The PDK used here is IHP SG13G2 with a modified .lib file: the timing, capacitance and power values were changed, while the .lef, .gds and wire RC files are unchanged. All results below are for the modified .lib, and differ from what the original PDK gives.

===== src/rtl/params_pkg.sv =====
// Shared sizing defaults for the fetch path, plus a helper for occupancy-counter widths.
package params_pkg;

    localparam int ADDR_WIDTH = 8;
    localparam int MEM_SIZE   = 256;
    localparam int FQ_DEPTH   = 4;
    localparam int RESET_PC   = 0;

    // Bits needed to hold a count from 0 to depth inclusive.
    function automatic int cnt_width(input int depth);
        return $clog2(depth + 1);
    endfunction

endpackage


===== src/rtl/fetch_fifo.sv =====
// Synchronous FIFO with flush; read data is the current head, valid whenever empty_o is low.
module fetch_fifo
    import params_pkg::*;
#(
    parameter int WIDTH = 8,
    parameter int DEPTH = 4
) (
    input  logic                          clk_i,
    input  logic                          rst_i,
    input  logic                          flush_i,
    input  logic                          push_i,
    input  logic                          pop_i,
    input  logic [WIDTH-1:0]              data_i,
    output logic [WIDTH-1:0]              data_o,
    output logic                          full_o,
    output logic                          empty_o,
    output logic [cnt_width(DEPTH)-1:0]   count_o
);

    localparam int PW = (DEPTH > 1) ? $clog2(DEPTH) : 1;
    localparam int CW = cnt_width(DEPTH);

    logic [WIDTH-1:0] mem [DEPTH];
    logic [PW-1:0]    wr_ptr;
    logic [PW-1:0]    rd_ptr;
    logic [CW-1:0]    count;
    logic             do_push;
    logic             do_pop;

    function automatic logic [PW-1:0] ptr_inc(input logic [PW-1:0] p);
        return (p == PW'(DEPTH - 1)) ? '0 : p + PW'(1);
    endfunction

    assign full_o  = (count == CW'(DEPTH));
    assign empty_o = (count == '0);
    assign count_o = count;
    assign data_o  = mem[rd_ptr];
    assign do_pop  = pop_i && !empty_o;
    assign do_push = push_i && (!full_o || do_pop);

    // NOTE: sequential state uses non-blocking assignments so every register samples pre-edge values.
    always_ff @(posedge clk_i) begin
        if (rst_i || flush_i) begin
            wr_ptr <= '0;
            rd_ptr <= '0;
            count  <= '0;
        end else begin
            if (do_push) wr_ptr <= ptr_inc(wr_ptr);
            if (do_pop)  rd_ptr <= ptr_inc(rd_ptr);
            count <= count + CW'(do_push) - CW'(do_pop);
        end
    end

    // NOTE: storage is deliberately not reset; the pointers and count alone define what is valid.
    always_ff @(posedge clk_i) begin
        if (do_push && !flush_i) mem[wr_ptr] <= data_i;
    end

    a_no_overflow:  assert property (@(posedge clk_i) disable iff (rst_i) !(push_i && full_o && !pop_i));
    a_no_underflow: assert property (@(posedge clk_i) disable iff (rst_i) !(pop_i && empty_o));

endmodule


===== src/rtl/fetch_unit.sv =====
// Sequential fetch stage: owns the fetch PC, issues credited memory requests, buffers
// responses for decode and discards responses that were in flight across a redirect.
module fetch_unit
    import params_pkg::*;
#(
    parameter int ADDR_WIDTH  = params_pkg::ADDR_WIDTH,
    parameter int INSTR_WIDTH = 32,
    parameter int MEM_SIZE    = params_pkg::MEM_SIZE,
    parameter int FQ_DEPTH    = params_pkg::FQ_DEPTH,
    parameter int RESET_PC    = params_pkg::RESET_PC
) (
    input  logic                   clk_i,
    input  logic                   rst_i,
    input  logic                   alu_branch_taken_i,
    input  logic [ADDR_WIDTH-1:0]  pc_branch_offset_i,
    input  logic                   is_jump_i,
    input  logic [ADDR_WIDTH-1:0]  jump_address_i,
    output logic                   imem_req_valid_o,
    input  logic                   imem_req_ready_i,
    output logic [ADDR_WIDTH-1:0]  imem_req_addr_o,
    input  logic                   imem_rsp_valid_i,
    input  logic [INSTR_WIDTH-1:0] imem_rsp_data_i,
    output logic                   instr_valid_o,
    input  logic                   instr_ready_i,
    output logic [INSTR_WIDTH-1:0] instr_o,
    output logic [ADDR_WIDTH-1:0]  instr_pc_o
);

    localparam int CW = cnt_width(FQ_DEPTH);
    localparam int QW = ADDR_WIDTH + INSTR_WIDTH;
    localparam logic [CW:0]           CREDIT_LIM = (CW + 1)'(FQ_DEPTH);
    localparam logic [ADDR_WIDTH-1:0] PC_LAST    = ADDR_WIDTH'(MEM_SIZE - 1);
    localparam logic [ADDR_WIDTH-1:0] PC_RESET   = ADDR_WIDTH'(RESET_PC);

    logic [ADDR_WIDTH-1:0] fetch_pc, fetch_pc_next, target;
    logic [CW-1:0]         live_cnt, live_cnt_next;
    logic [CW-1:0]         drop_cnt, drop_cnt_next;
    logic [CW-1:0]         fq_count, pcq_count;
    logic                  redirect, req_fire, rsp_live, pop;
    logic                  fq_full, fq_empty, pcq_full, pcq_empty;
    logic [QW-1:0]         fq_rdata;
    logic [ADDR_WIDTH-1:0] pcq_head;

    assign redirect = is_jump_i | alu_branch_taken_i;
    assign target   = ADDR_WIDTH'(32'(is_jump_i ? jump_address_i : pc_branch_offset_i) % 32'(MEM_SIZE));

    // Credits come from registered counts only, so a same-cycle pop or response never frees a slot early.
    assign imem_req_valid_o = !redirect
                           && (({1'b0, fq_count} + {1'b0, live_cnt}) < CREDIT_LIM)
                           && (({1'b0, live_cnt} + {1'b0, drop_cnt}) < CREDIT_LIM);
    assign imem_req_addr_o  = fetch_pc;
    assign req_fire         = imem_req_valid_o && imem_req_ready_i;
    assign rsp_live         = imem_rsp_valid_i && (drop_cnt == '0) && !redirect;

    assign instr_valid_o = !fq_empty && !redirect;
    assign pop           = instr_valid_o && instr_ready_i;
    assign instr_o       = fq_empty ? '0 : fq_rdata[INSTR_WIDTH-1:0];
    assign instr_pc_o    = fq_empty ? '0 : fq_rdata[QW-1 -: ADDR_WIDTH];

    // NOTE: every output of this block gets a default first so no path can infer a latch.
    always_comb begin
        fetch_pc_next = fetch_pc;
        live_cnt_next = live_cnt;
        drop_cnt_next = drop_cnt;
        if (redirect) begin
            fetch_pc_next = target;
            live_cnt_next = '0;
            // An arriving response is the oldest in flight, so it retires one of the accumulated drops.
            drop_cnt_next = drop_cnt + live_cnt - CW'(imem_rsp_valid_i);
        end else begin
            if (req_fire) begin
                fetch_pc_next = (fetch_pc == PC_LAST) ? '0 : fetch_pc + ADDR_WIDTH'(1);
            end
            live_cnt_next = live_cnt + CW'(req_fire) - CW'(rsp_live);
            if (imem_rsp_valid_i && (drop_cnt != '0)) begin
                drop_cnt_next = drop_cnt - CW'(1);
            end
        end
    end

    always_ff @(posedge clk_i) begin
        if (rst_i) begin
            fetch_pc <= PC_RESET;
            live_cnt <= '0;
            drop_cnt <= '0;
        end else begin
            fetch_pc <= fetch_pc_next;
            live_cnt <= live_cnt_next;
            drop_cnt <= drop_cnt_next;
        end
    end

    fetch_fifo #(
        .WIDTH (ADDR_WIDTH),
        .DEPTH (FQ_DEPTH)
    ) u_pc_fifo (
        .clk_i   (clk_i),
        .rst_i   (rst_i),
        .flush_i (redirect),
        .push_i  (req_fire),
        .pop_i   (rsp_live),
        .data_i  (fetch_pc),
        .data_o  (pcq_head),
        .full_o  (pcq_full),
        .empty_o (pcq_empty),
        .count_o (pcq_count)
    );

    fetch_fifo #(
        .WIDTH (QW),
        .DEPTH (FQ_DEPTH)
    ) u_fetch_queue (
        .clk_i   (clk_i),
        .rst_i   (rst_i),
        .flush_i (redirect),
        .push_i  (rsp_live),
        .pop_i   (pop),
        .data_i  ({pcq_head, imem_rsp_data_i}),
        .data_o  (fq_rdata),
        .full_o  (fq_full),
        .empty_o (fq_empty),
        .count_o (fq_count)
    );

    a_no_orphan_rsp:   assert property (@(posedge clk_i) disable iff (rst_i)
                           !(imem_rsp_valid_i && (live_cnt == '0) && (drop_cnt == '0)));
    a_pcq_has_head:    assert property (@(posedge clk_i) disable iff (rst_i) !(rsp_live && pcq_empty));
    a_pcq_tracks_live: assert property (@(posedge clk_i) disable iff (rst_i) pcq_count == live_cnt);
    a_pcq_credit:      assert property (@(posedge clk_i) disable iff (rst_i) !(req_fire && pcq_full));
    a_fq_credit:       assert property (@(posedge clk_i) disable iff (rst_i) !(rsp_live && fq_full && !pop));

endmodule


===== config.mk =====
export PLATFORM = ihp-sg13g2
export DESIGN_NAME = fetch_unit
export DESIGN_NICKNAME = d
export VERILOG_FILES = /design/src/rtl/params_pkg.sv /design/src/rtl/fetch_fifo.sv /design/src/rtl/fetch_unit.sv
export SDC_FILE = /design/constraint.sdc
export NUM_CORES = 1
export LEC_CHECK = 0
export ABC_CLOCK_PERIOD_IN_PS = 3000
export BUFFER_PORTS_ARGS = -buffer_cell sg13g2_buf_2
export CORE_MARGIN = 20
export CORE_UTILIZATION = 59
export DETAILED_ROUTE_END_ITERATION = 16
export LIB_FILES = /design/modified/sg13g2_stdcell_typ_1p20V_25C.lib
export PLACE_DENSITY = 0.82
export SYNTH_ARGS = -nofsm -noshare
export SYNTH_HDL_FRONTEND = slang
export SYNTH_HIERARCHICAL = 1
export SYNTH_SLANG_ARGS = --single-unit

===== constraint.sdc =====
create_clock -name clk_i -period 3 [get_ports clk_i]
set_clock_uncertainty 0.2 [all_clocks]
set_input_delay 0.3 -clock clk_i [delete_from_list [all_inputs] [get_ports clk_i]]
set_output_delay 0.3 -clock clk_i [all_outputs]
set_load 0.005 [all_outputs]

===== ihp-sg13g2_excerpts/config.mk =====
# From ihp-sg13g2/config.mk (excerpt)
# A value set with ?= is a default, which the design's own settings replace.
export DONT_USE_CELLS += \
sg13g2_lgcp_1 \
sg13g2_sighold \
sg13g2_slgcp_1 \
sg13g2_dfrbp_2
export IO_PLACER_V ?= Metal2
export IO_PLACER_H ?= Metal3
export CORE_MARGIN ?= 17.5
export PLACE_DENSITY ?= 0.65
export MIN_ROUTING_LAYER    ?= Metal2
export MAX_ROUTING_LAYER    ?= Metal5

===== ihp-sg13g2_excerpts/tech.lef =====
# From ihp-sg13g2/lef/sg13g2_tech.lef (excerpt)
LAYER Metal2
  TYPE ROUTING ;
  DIRECTION VERTICAL ;
  PITCH 0.48 ;
  WIDTH 0.20 ;
END Metal2
LAYER Metal3
  TYPE ROUTING ;
  DIRECTION HORIZONTAL ;
  PITCH 0.42 ;
  WIDTH 0.20 ;
END Metal3
LAYER Metal4
  TYPE ROUTING ;
  DIRECTION VERTICAL ;
  PITCH 0.48 ;
  WIDTH 0.20 ;
END Metal4
LAYER Metal5
  TYPE ROUTING ;
  DIRECTION HORIZONTAL ;
  PITCH 0.42 ;
  WIDTH 0.20 ;
END Metal5
# From ihp-sg13g2/lef/sg13g2_stdcell.lef (excerpt)
SITE CoreSite
  CLASS CORE ;
  SIZE 0.48 BY 3.78 ;
END CoreSite

===== ihp-sg13g2_excerpts/setRC.tcl =====
# From ihp-sg13g2/setRC.tcl (excerpt)
# kohm/um and pF/um, for estimates until the routed wires are extracted.
set_layer_rc -layer Metal2 -resistance 2.53519E-03 -capacitance 1.69121E-04
set_layer_rc -layer Metal3 -resistance 1.54329E-03 -capacitance 1.82832E-04
set_layer_rc -layer Metal4 -resistance 6.31424E-04 -capacitance 1.66454E-04
set_layer_rc -layer Metal5 -resistance 6.84051E-04 -capacitance 8.57431E-05
set_wire_rc -signal -resistance 2.07259E-03 -capacitance 1.73072E-04
set_wire_rc -clock -resistance 2.48603E-03 -capacitance 1.44812E-04

===== ihp-sg13g2_excerpts/modified/cells.lib =====
/* modified .lib: these are not the original PDK's values */
/* An excerpt, not the whole library; the values are the modified ones that the flow read. It holds,
   for a selection of cell families, the type with the most total area after synthesis. It also
   covers part of the worst setup path after synthesis. Delay tables are given for some arcs of that
   path, cut to the rows and columns near its slews and loads. Where several tables fit an arc's
   edges, the slowest sets its delay; tables that set no delay on this path are left out. The other
   tables are samples, cut to their first index points. Everything else is left out. */
/* /design/modified/sg13g2_stdcell_typ_1p20V_25C.lib (modified) */
library (sg13g2_stdcell_typ_1p20V_25C) {
  delay_model : table_lookup;
  capacitive_load_unit (1,pf);
  leakage_power_unit : "1pW";
  time_unit : "1ns";
  voltage_unit : "1V";
  nom_voltage : 1.2;
  power_lut_template (POWER_7x7ds1) {
    variable_1 : input_transition_time;
    variable_2 : total_output_net_capacitance;
  }
  lu_table_template (TIMING_DELAY_7x7ds1) {
    variable_1 : input_net_transition;
    variable_2 : total_output_net_capacitance;
  }
  power_lut_template (passive_POWER_7x1ds1) {
    variable_1 : input_transition_time;
  }
  cell (sg13g2_a21oi_1) {
    area : 9.072;
    cell_leakage_power : 65.2519;
    pin (Y) {
      direction : "output";
      function : "!((A1*A2)+B1)";
      max_capacitance : 0.3;
    }
    pin (A1) {
      direction : "input";
      capacitance : 0.00277281;
    }
    pin (A2) {
      direction : "input";
      capacitance : 0.00280553;
    }
    pin (B1) {
      direction : "input";
      capacitance : 0.00264803;
    }
  }
  cell (sg13g2_a21oi_2) {
    area : 14.5152;
    pin (Y) {
      direction : "output";
      function : "!((A1*A2)+B1)";
      max_capacitance : 0.6;
      timing () {
        related_pin : "B1";
        timing_sense : negative_unate;
        timing_type : combinational;
        when : "(A1 * !A2)";
        cell_rise (TIMING_DELAY_7x7ds1) {
          index_1 ("0.0186, 0.0966, 0.174");
          index_2 ("0.001, 0.0468");
          values ( \
            "0.0422092, 0.186058", \
            "0.069357, 0.223056", \
            "0.0852273, 0.258652" \
          );
        }
      }
    }
    pin (A1) {
      direction : "input";
      capacitance : 0.005348;
    }
    pin (A2) {
      direction : "input";
      capacitance : 0.00559386;
    }
    pin (B1) {
      direction : "input";
      capacitance : 0.0051889;
    }
  }
  cell (sg13g2_and2_1) {
    area : 9.072;
    cell_leakage_power : 144.491;
    pin (X) {
      direction : "output";
      function : "(A*B)";
      max_capacitance : 0.3;
      timing () {
        related_pin : "A";
        timing_sense : positive_unate;
        timing_type : combinational;
        cell_rise (TIMING_DELAY_7x7ds1) {
          index_1 ("0.0186, 0.0966, 0.174");
          index_2 ("0.001, 0.0234, 0.039");
          values ( \
            "0.108065, 0.220184, 0.29142", \
            "0.160534, 0.274239, 0.345351", \
            "0.194966, 0.310018, 0.381498" \
          );
        }
      }
    }
    pin (A) {
      direction : "input";
      capacitance : 0.0022883;
    }
    pin (B) {
      direction : "input";
      capacitance : 0.00228251;
    }
  }
  cell (sg13g2_buf_16) {
    area : 45.36;
    cell_leakage_power : 1122.17;
    pin (X) {
      direction : "output";
      function : "A";
      max_capacitance : 4.8;
      timing () {
        related_pin : "A";
        timing_sense : positive_unate;
        timing_type : combinational;
        cell_fall (TIMING_DELAY_7x7ds1) {
          index_1 ("0.0186, 0.0966");
          index_2 ("0.001, 0.3744");
          values ( \
            "0.0978405, 0.200818", \
            "0.155243, 0.260226" \
          );
        }
      }
      internal_power () {
        related_pin : "A";
        rise_power (POWER_7x7ds1) {
          index_1 ("0.0186, 0.0966, 0.174");
          index_2 ("0.001, 0.3744, 0.624");
          values ( \
            "0.139903, 0.155688, 0.156741", \
            "0.137703, 0.14866, 0.152296", \
            "0.139944, 0.146258, 0.147347" \
          );
        }
      }
    }
    pin (A) {
      direction : "input";
      capacitance : 0.0122759;
    }
  }
  cell (sg13g2_dfrbpq_1) {
    area : 48.9888;
    cell_leakage_power : 331.835;
    pin (Q) {
      direction : "output";
      function : "IQ";
      max_capacitance : 0.3;
      timing () {
        related_pin : "CLK";
        timing_sense : non_unate;
        timing_type : rising_edge;
        cell_fall (TIMING_DELAY_7x7ds1) {
          index_1 ("0.0186, 0.0966");
          index_2 ("0.001, 0.0234");
          values ( \
            "0.294684, 0.399415", \
            "0.366518, 0.471489" \
          );
        }
      }
    }
    pin (CLK) {
      direction : "input";
      capacitance : 0.00221574;
      internal_power () {
        rise_power (passive_POWER_7x1ds1) {
          index_1 ("0.0186, 0.0966");
          values ( \
            "0.0154655, 0.0149247" \
          );
        }
      }
    }
    pin (D) {
      direction : "input";
      capacitance : 0.0011357;
    }
    pin (RESET_B) {
      direction : "input";
      capacitance : 0.00406933;
    }
    ff (IQ,IQN) {
      clear : "RESET_B'";
      clocked_on : "CLK";
      next_state : "D";
    }
  }
  cell (sg13g2_inv_1) {
    area : 5.4432;
    cell_leakage_power : 40.322;
    pin (Y) {
      direction : "output";
      function : "!(A)";
      max_capacitance : 0.3;
      timing () {
        related_pin : "A";
        timing_sense : negative_unate;
        timing_type : combinational;
        cell_rise (TIMING_DELAY_7x7ds1) {
          index_1 ("0.0186, 0.0966");
          index_2 ("0.001, 0.0234, 0.039");
          values ( \
            "0.0263228, 0.108668, 0.164015", \
            "0.0509868, 0.163045, 0.220598" \
          );
        }
      }
    }
    pin (A) {
      direction : "input";
      capacitance : 0.0026954;
    }
  }
  cell (sg13g2_mux2_1) {
    area : 18.144;
    cell_leakage_power : 273.436;
    pin (X) {
      direction : "output";
      function : "(!S*A0)+(S*A1)";
      max_capacitance : 0.3;
      timing () {
        related_pin : "S";
        timing_sense : negative_unate;
        timing_type : combinational;
        when : "(A0 * !A1)";
        cell_rise (TIMING_DELAY_7x7ds1) {
          index_1 ("0.0186, 0.0966");
          index_2 ("0.001, 0.0234, 0.039");
          values ( \
            "0.132896, 0.212525, 0.26276", \
            "0.171192, 0.25094, 0.301192" \
          );
        }
      }
      internal_power () {
        related_pin : "S";
        rise_power (POWER_7x7ds1) {
          index_1 ("0.0186, 0.0966, 0.174");
          index_2 ("0.001, 0.0234, 0.039");
          values ( \
            "0.0105291, 0.0109705, 0.0110024", \
            "0.0104231, 0.0108422, 0.01091", \
            "0.0103869, 0.0107239, 0.0107953" \
          );
        }
      }
    }
    pin (A0) {
      direction : "input";
      capacitance : 0.00189077;
    }
    pin (A1) {
      direction : "input";
      capacitance : 0.00196153;
    }
    pin (S) {
      direction : "input";
      capacitance : 0.00343421;
    }
  }
  cell (sg13g2_nand2b_2) {
    area : 14.5152;
    pin (Y) {
      direction : "output";
      function : "!(!A_N*B)";
      max_capacitance : 0.6;
      timing () {
        related_pin : "B";
        timing_sense : negative_unate;
        timing_type : combinational;
        cell_fall (TIMING_DELAY_7x7ds1) {
          index_1 ("0.0186, 0.0966");
          index_2 ("0.001, 0.0468, 0.078");
          values ( \
            "0.0497687, 0.233664, 0.354431", \
            "0.0878726, 0.308381, 0.43051" \
          );
        }
      }
    }
    pin (A_N) {
      direction : "input";
      capacitance : 0.00175974;
    }
    pin (B) {
      direction : "input";
      capacitance : 0.00449253;
    }
  }
  cell (sg13g2_nand3b_1) {
    area : 12.7008;
    cell_leakage_power : 141.25;
    pin (Y) {
      direction : "output";
      function : "!(!A_N*B*C)";
      max_capacitance : 0.3;
    }
    pin (A_N) {
      direction : "input";
      capacitance : 0.00177805;
    }
    pin (B) {
      direction : "input";
      capacitance : 0.00237847;
    }
    pin (C) {
      direction : "input";
      capacitance : 0.00239187;
    }
  }
  cell (sg13g2_nor2b_1) {
    area : 9.072;
    cell_leakage_power : 118.535;
    pin (Y) {
      direction : "output";
      function : "!(A+!B_N)";
      max_capacitance : 0.3;
    }
    pin (A) {
      direction : "input";
      capacitance : 0.00248496;
    }
    pin (B_N) {
      direction : "input";
      capacitance : 0.00192604;
    }
  }
  cell (sg13g2_nor4_2) {
    area : 21.7728;
    pin (Y) {
      direction : "output";
      function : "!(A+B+C+D)";
      max_capacitance : 0.6;
      timing () {
        related_pin : "D";
        timing_sense : negative_unate;
        timing_type : combinational;
        cell_rise (TIMING_DELAY_7x7ds1) {
          index_1 ("0.0186, 0.0966, 0.174");
          index_2 ("0.001, 0.0468");
          values ( \
            "0.0647565, 0.353511", \
            "0.0899987, 0.380152", \
            "0.108586, 0.408549" \
          );
        }
      }
    }
    pin (A) {
      direction : "input";
      capacitance : 0.00489505;
    }
    pin (B) {
      direction : "input";
      capacitance : 0.00485959;
    }
    pin (C) {
      direction : "input";
      capacitance : 0.00482125;
    }
    pin (D) {
      direction : "input";
      capacitance : 0.00470387;
    }
  }
  cell (sg13g2_o21ai_1) {
    area : 9.072;
    cell_leakage_power : 84.8488;
    pin (Y) {
      direction : "output";
      function : "!((A1+A2)*B1)";
      max_capacitance : 0.3;
      timing () {
        related_pin : "A1";
        timing_sense : negative_unate;
        timing_type : combinational;
        cell_rise (TIMING_DELAY_7x7ds1) {
          index_1 ("0.0186, 0.0966, 0.174");
          index_2 ("0.001, 0.0234, 0.039");
          values ( \
            "0.0728572, 0.243753, 0.360773", \
            "0.10393, 0.279075, 0.396402", \
            "0.124134, 0.309304, 0.427061" \
          );
        }
      }
    }
    pin (A1) {
      direction : "input";
      capacitance : 0.00330412;
    }
    pin (A2) {
      direction : "input";
      capacitance : 0.00327379;
    }
    pin (B1) {
      direction : "input";
      capacitance : 0.00314544;
    }
  }
  cell (sg13g2_or2_1) {
    area : 9.072;
    cell_leakage_power : 76.9797;
    pin (X) {
      direction : "output";
      function : "(A+B)";
      max_capacitance : 0.3;
      timing () {
        related_pin : "A";
        timing_sense : positive_unate;
        timing_type : combinational;
        cell_rise (TIMING_DELAY_7x7ds1) {
          index_1 ("0.0186, 0.0966, 0.174");
          index_2 ("0.001, 0.0234, 0.039");
          values ( \
            "0.111042, 0.241012, 0.326575", \
            "0.184255, 0.315255, 0.400923", \
            "0.231469, 0.364182, 0.449769" \
          );
        }
      }
    }
    pin (A) {
      direction : "input";
      capacitance : 0.00180219;
    }
    pin (B) {
      direction : "input";
      capacitance : 0.0016769;
    }
  }
  cell (sg13g2_tiehi) {
    area : 7.2576;
    cell_leakage_power : 62.7114;
    pin (L_HI) {
      direction : "output";
      function : "1";
    }
  }
  cell (sg13g2_xnor2_1) {
    area : 14.5152;
    cell_leakage_power : 114.913;
    pin (Y) {
      direction : "output";
      function : "!(A^B)";
      max_capacitance : 0.3;
      timing () {
        related_pin : "A";
        timing_sense : non_unate;
        timing_type : combinational;
        cell_rise (TIMING_DELAY_7x7ds1) {
          index_1 ("0.0186, 0.0966");
          index_2 ("0.001, 0.0234, 0.039");
          values ( \
            "0.101721, 0.348596, 0.516769", \
            "0.153224, 0.40875, 0.577604" \
          );
        }
      }
    }
    pin (A) {
      direction : "input";
      capacitance : 0.00545314;
    }
    pin (B) {
      direction : "input";
      capacitance : 0.00493566;
    }
  }
}

(results with the modified .lib)
; ---- The excerpt's cells in the synthesized netlist
[synth_cells_by_type]
columns = lib_cell, n, area_um2
row1 = dfrbpq_1, 224, 10973.5
row2 = mux2_1, 203, 3683.2
row3 = buf_16, 14, 635.0
row4 = nor2b_1, 55, 499.0
row5 = o21ai_1, 21, 190.5
row6 = a21oi_1, 16, 145.2
row7 = xnor2_1, 10, 145.2
row8 = and2_1, 12, 108.9
row9 = nand3b_1, 8, 101.6
row10 = inv_1, 13, 70.8
row11 = nor4_2, 3, 65.3
row12 = nand2b_2, 3, 43.5
row13 = a21oi_2, 2, 29.0
row14 = or2_1, 3, 27.2
row15 = tiehi, 3, 21.8
row16 = types not in the excerpt (25), 201, 3552.2
row17 = all cells, 791, 20291.9

; ---- Slew, load and delay along the worst setup path after synthesis
; No wires, ideal clock.
[synth_launch]
path_kind = reg2reg
launch_clock_arrival_ns = 0.0000
[synth_path_arcs]
columns = lib_cell, arc, edge_in_out, input_slew_ns, fanout, load_pF, arc_delay_ns, out_arrival_ns
row1 = dfrbpq_1, CLK to Q, rise to fall, 0.0000, 1, 0.0026, 0.2848, 0.2848
row2 = buf_4, A to X, fall to fall, 0.0362, 9, 0.0215, 0.1319, 0.4167
row3 = nand2b_2, A_N to Y, fall to fall, 0.0493, 6, 0.0170, 0.2454, 0.6621
row4 = nor4_2, D to Y, fall to rise, 0.1178, 13, 0.0457, 0.3807, 1.0428
row5 = buf_16, A to X, rise to rise, 0.4521, 8, 0.0253, 0.2764, 1.3192
row6 = nand2b_2, B to Y, rise to fall, 0.0619, 2, 0.0096, 0.1093, 1.4285
row7 = a21oi_2, B1 to Y, fall to rise, 0.0879, 3, 0.0074, 0.0878, 1.5162
row8 = nand3b_1, C to Y, rise to fall, 0.0707, 1, 0.0061, 0.1965, 1.7127
row9 = buf_8, A to X, fall to fall, 0.1443, 4, 0.0483, 0.2057, 1.9184
row10 = buf_16, A to X, fall to fall, 0.0586, 10, 0.0340, 0.1365, 2.0549
row11 = mux2_1, S to X, fall to rise, 0.0367, 1, 0.0011, 0.1422, 2.1971
[synth_capture]
arrival_ns = 2.1971
t_required_ns = 2.5726
setup_slack_ns = 0.3755

(results with the modified .lib)
==> impl_metrics.yaml <==
worst_setup_path:
  critical_path.endpoint_type: "output pin"
  crit_slowest_cell: "dfrbpq_1"
  cp_max_fo: 7
  worst_ep_required_time_ns: 2.50
  worstPathArrival_ns: 2.27
  worst_r2r_startpoint: "drop_cnt[0]"
  setup.reg_to_reg.worst_slack_ns: 0.23
  critPathMaxStageDelay_ns: 0.54
  setup.worst_path.start_class: "flip-flop"
  r2r-end: "u_pc_fifo/mem[0][0]"
  worst_path_cell_trace: "buf_4 > buf_2 > mux4_1 > nor2b_1 > buf_2"
  cp_common_cell: "buf_2"
  critPathKind: "flip-flop to output pin"
  worst_reg2reg_path_depth: 8
detailed_routing:
  firstDrtPassIters: 4
  wire_per_inst_um: 25.84
  detailed_route_wire_length_mm: 31.24
  top_signal_layer_used: "Metal5"
  metal3RoutedLength_mm: 13.66
  routed-via-count: 6737
  metal2_length_mm: 17.10
  antenna_left: 0
  via_per_inst: 5.572
  wl_metal4_um: 461
  drcViolationCount: 0
  drtIter0Drc: 237
floorplan:
  fp-row-count: 48
  n_tap_cell: 0
  die_area_sq_um: 50790
  die_h_um: 225.4
  starting_density: 0.6047
  die_w_um: 225.4
  core-area_sq_um: 33530
  io_pins: 105
timing:
  final-setup-viol-count: 0
  report.final.slew_viol_count: 0
  period_minus_slack_ns: 2.770
  timing.setup.tns_ns: 0
  pins_over_their_fanout_limit: 0
  final.setup.worst_slack_ns: 0.2297
  final_min_period_over_clock_period: 0.9234
  slew_headroom: 0.7500
  grt_setup_unrepaired: "no"
  timing.final.hold_violations: 0
  timing_worst_slew_pin_value_ns: 0.6268
  timing.fmax_mhz: 361.0
hold_path:
  timing.hold.worst.start: "jump_address_i[6]"
  hold-path-cell-count: 3
  timing.hold.worst.class: "primary input to flip-flop"
  timing.hold.worst_endpoint: "imem_req_addr_o[6]"
clock_tree:
  clk-insertion-delay-late_ns: 0.46
  cts.reportedPaths.clkPinSlew_ns: 0.04
  htree_levels: 2
  root_buffer_selected_by_cts: "buf_8"
  cts_tree: "done"
  cts_sinks: 224
  cts_max_path_buffers: 3
  cts_inserted_buffers: 33
final_layout:
  top_library_cells_by_usage_in_the_layout_fill_and_taps_aside: "dfrbpq_1 (224), tiehi (224), mux2_1 (203)"
  antennaDiodeCount: 0
  syn2layout_area_growth_pct: 19.35
  finish.net_count: 1266
  layout-drive-gt1-share: 0.1423
power_and_ir_drop:
  static_leakage_power_nw: 748.4
  power_density_nw_per_um2: 414.7
  ir_worst_vdd_mv: 3.492
place:
  port_buffers: 104
  pre_cts_ws_ns: 0.1971
  gpl.final_weighted_congestion: 0.5360
  hpwlAfterDp_mm: 23.41
global_routing:
  grt_first_pass_wirelength_mm: 49.83
  gr-usage-all-layers: 0.08168
  grt_start_max_net_pins: 9
  grt_antenna_before_repair: 0
  grt-ovfl-total: 0
  grt_pass1_vias: 7530
run:
  max_cap_violations: 0
logic_synthesis:
  synth_area_per_cell_sq_um: 25.70
  post_synth_inst_count: 789
  netlist_area_sq_um: 20270
  yosys_warnings: 5
outcome:
  outcome: "finished, final reports clean"
-- registers in the layout, indices dropped and copies added (netlist names), named ones only --
register and flops:
u_fetch_queue/mem 160, u_pc_fifo/count_o 3, u_fetch_queue/count_o 3, imem_req_addr_o 8, live_cnt 3, u_pc_fifo/mem 32, u_pc_fifo/rd_ptr 2, u_pc_fifo/wr_ptr 2
drop_cnt 3, u_fetch_queue/rd_ptr 2, u_fetch_queue/wr_ptr 2
-- worst max path at each step --
stage	startpoint	to	slack (ns)	cells after the start
finish	flip-flop	instr_pc_o[0]	0.23	5
global route	flip-flop	instr_pc_o[0]	0.0003	5
CTS	u_fetch_queue/count_o[2]	instr_o[15]	0.04	7
detailed placement	u_fetch_queue/count_o[2]	u_pc_fifo/mem[2][0]	0.20	9
global placement	alu_branch_taken_i	u_fetch_queue/mem[1][16]	0.22	10
floorplan	drop_cnt[0]	u_fetch_queue/mem[1][0]	0.38	10
-- final cells by class --
class | instances | area (sq um)
fill | 1346 | 9333
tie | 224 | 1626
timing repair buffer | 230 | 2261
sequential | 224 | 10970
clock buffer | 33 | 1388
inverter | 15 | 96.16
multi-input combinational | 483 | 7853
-- per-layer routing --
| metal | up-vias | track usage |
|---|---|---|
| Metal1 | 3688 | - |
| Metal2 | 2963 | 0.2023 |
| Metal3 | 82 | 0.1316 |
| Metal4 | 4 | 0.0004303 |
| Metal5 | - | 0 |
-- worst max-delay path, delay by kind of cell (launching register included) --
kind                   cells  cell delay (ns)
flip-flops                 1             0.54
AND/OR/NAND/NOR            1             0.09
buffers and inverters      3             0.84
multiplexers               1             0.35
-- what timing repair did --
item	CTS	global route
hold buffers	40	0
gates resized for setup	1	4
pin swaps	0	1
setup buffers	0	4
endpoints found under the setup margin	7	43
endpoints found under the hold margin	134	0
-- through the flow --
stage / instances / power (mW) / hold WS (ns) / utilization / instance area [sq um]
2_1_floorplan: 1010 / 6.467 / 0.2799 / - / 21880
3_3_place_gp: 1132 / 6.558 / 0.3098 / 0.6594 / 22110
3_5_place_dp: 1132 / 6.569 / 0.3114 / 0.6594 / 22110
4_1_cts: 1205 / 10.06 / 0.004828 / 0.7203 / 24150
5_1_grt: 1209 / 10.22 / 0.01285 / 0.7216 / 24200
6_report: 1209 / 10.04 / 0.04299 / 0.7216 / 24200
-- where the power goes --
part | internal (mW) | switching (mW) | total [mW]
registers | 5.94 | 0.0474 | 5.99
logic | 0.433 | 0.139 | 0.572
clock network | 2.80 | 0.680 | 3.48
No activity file was read; power rests on OpenSTA's default activity.
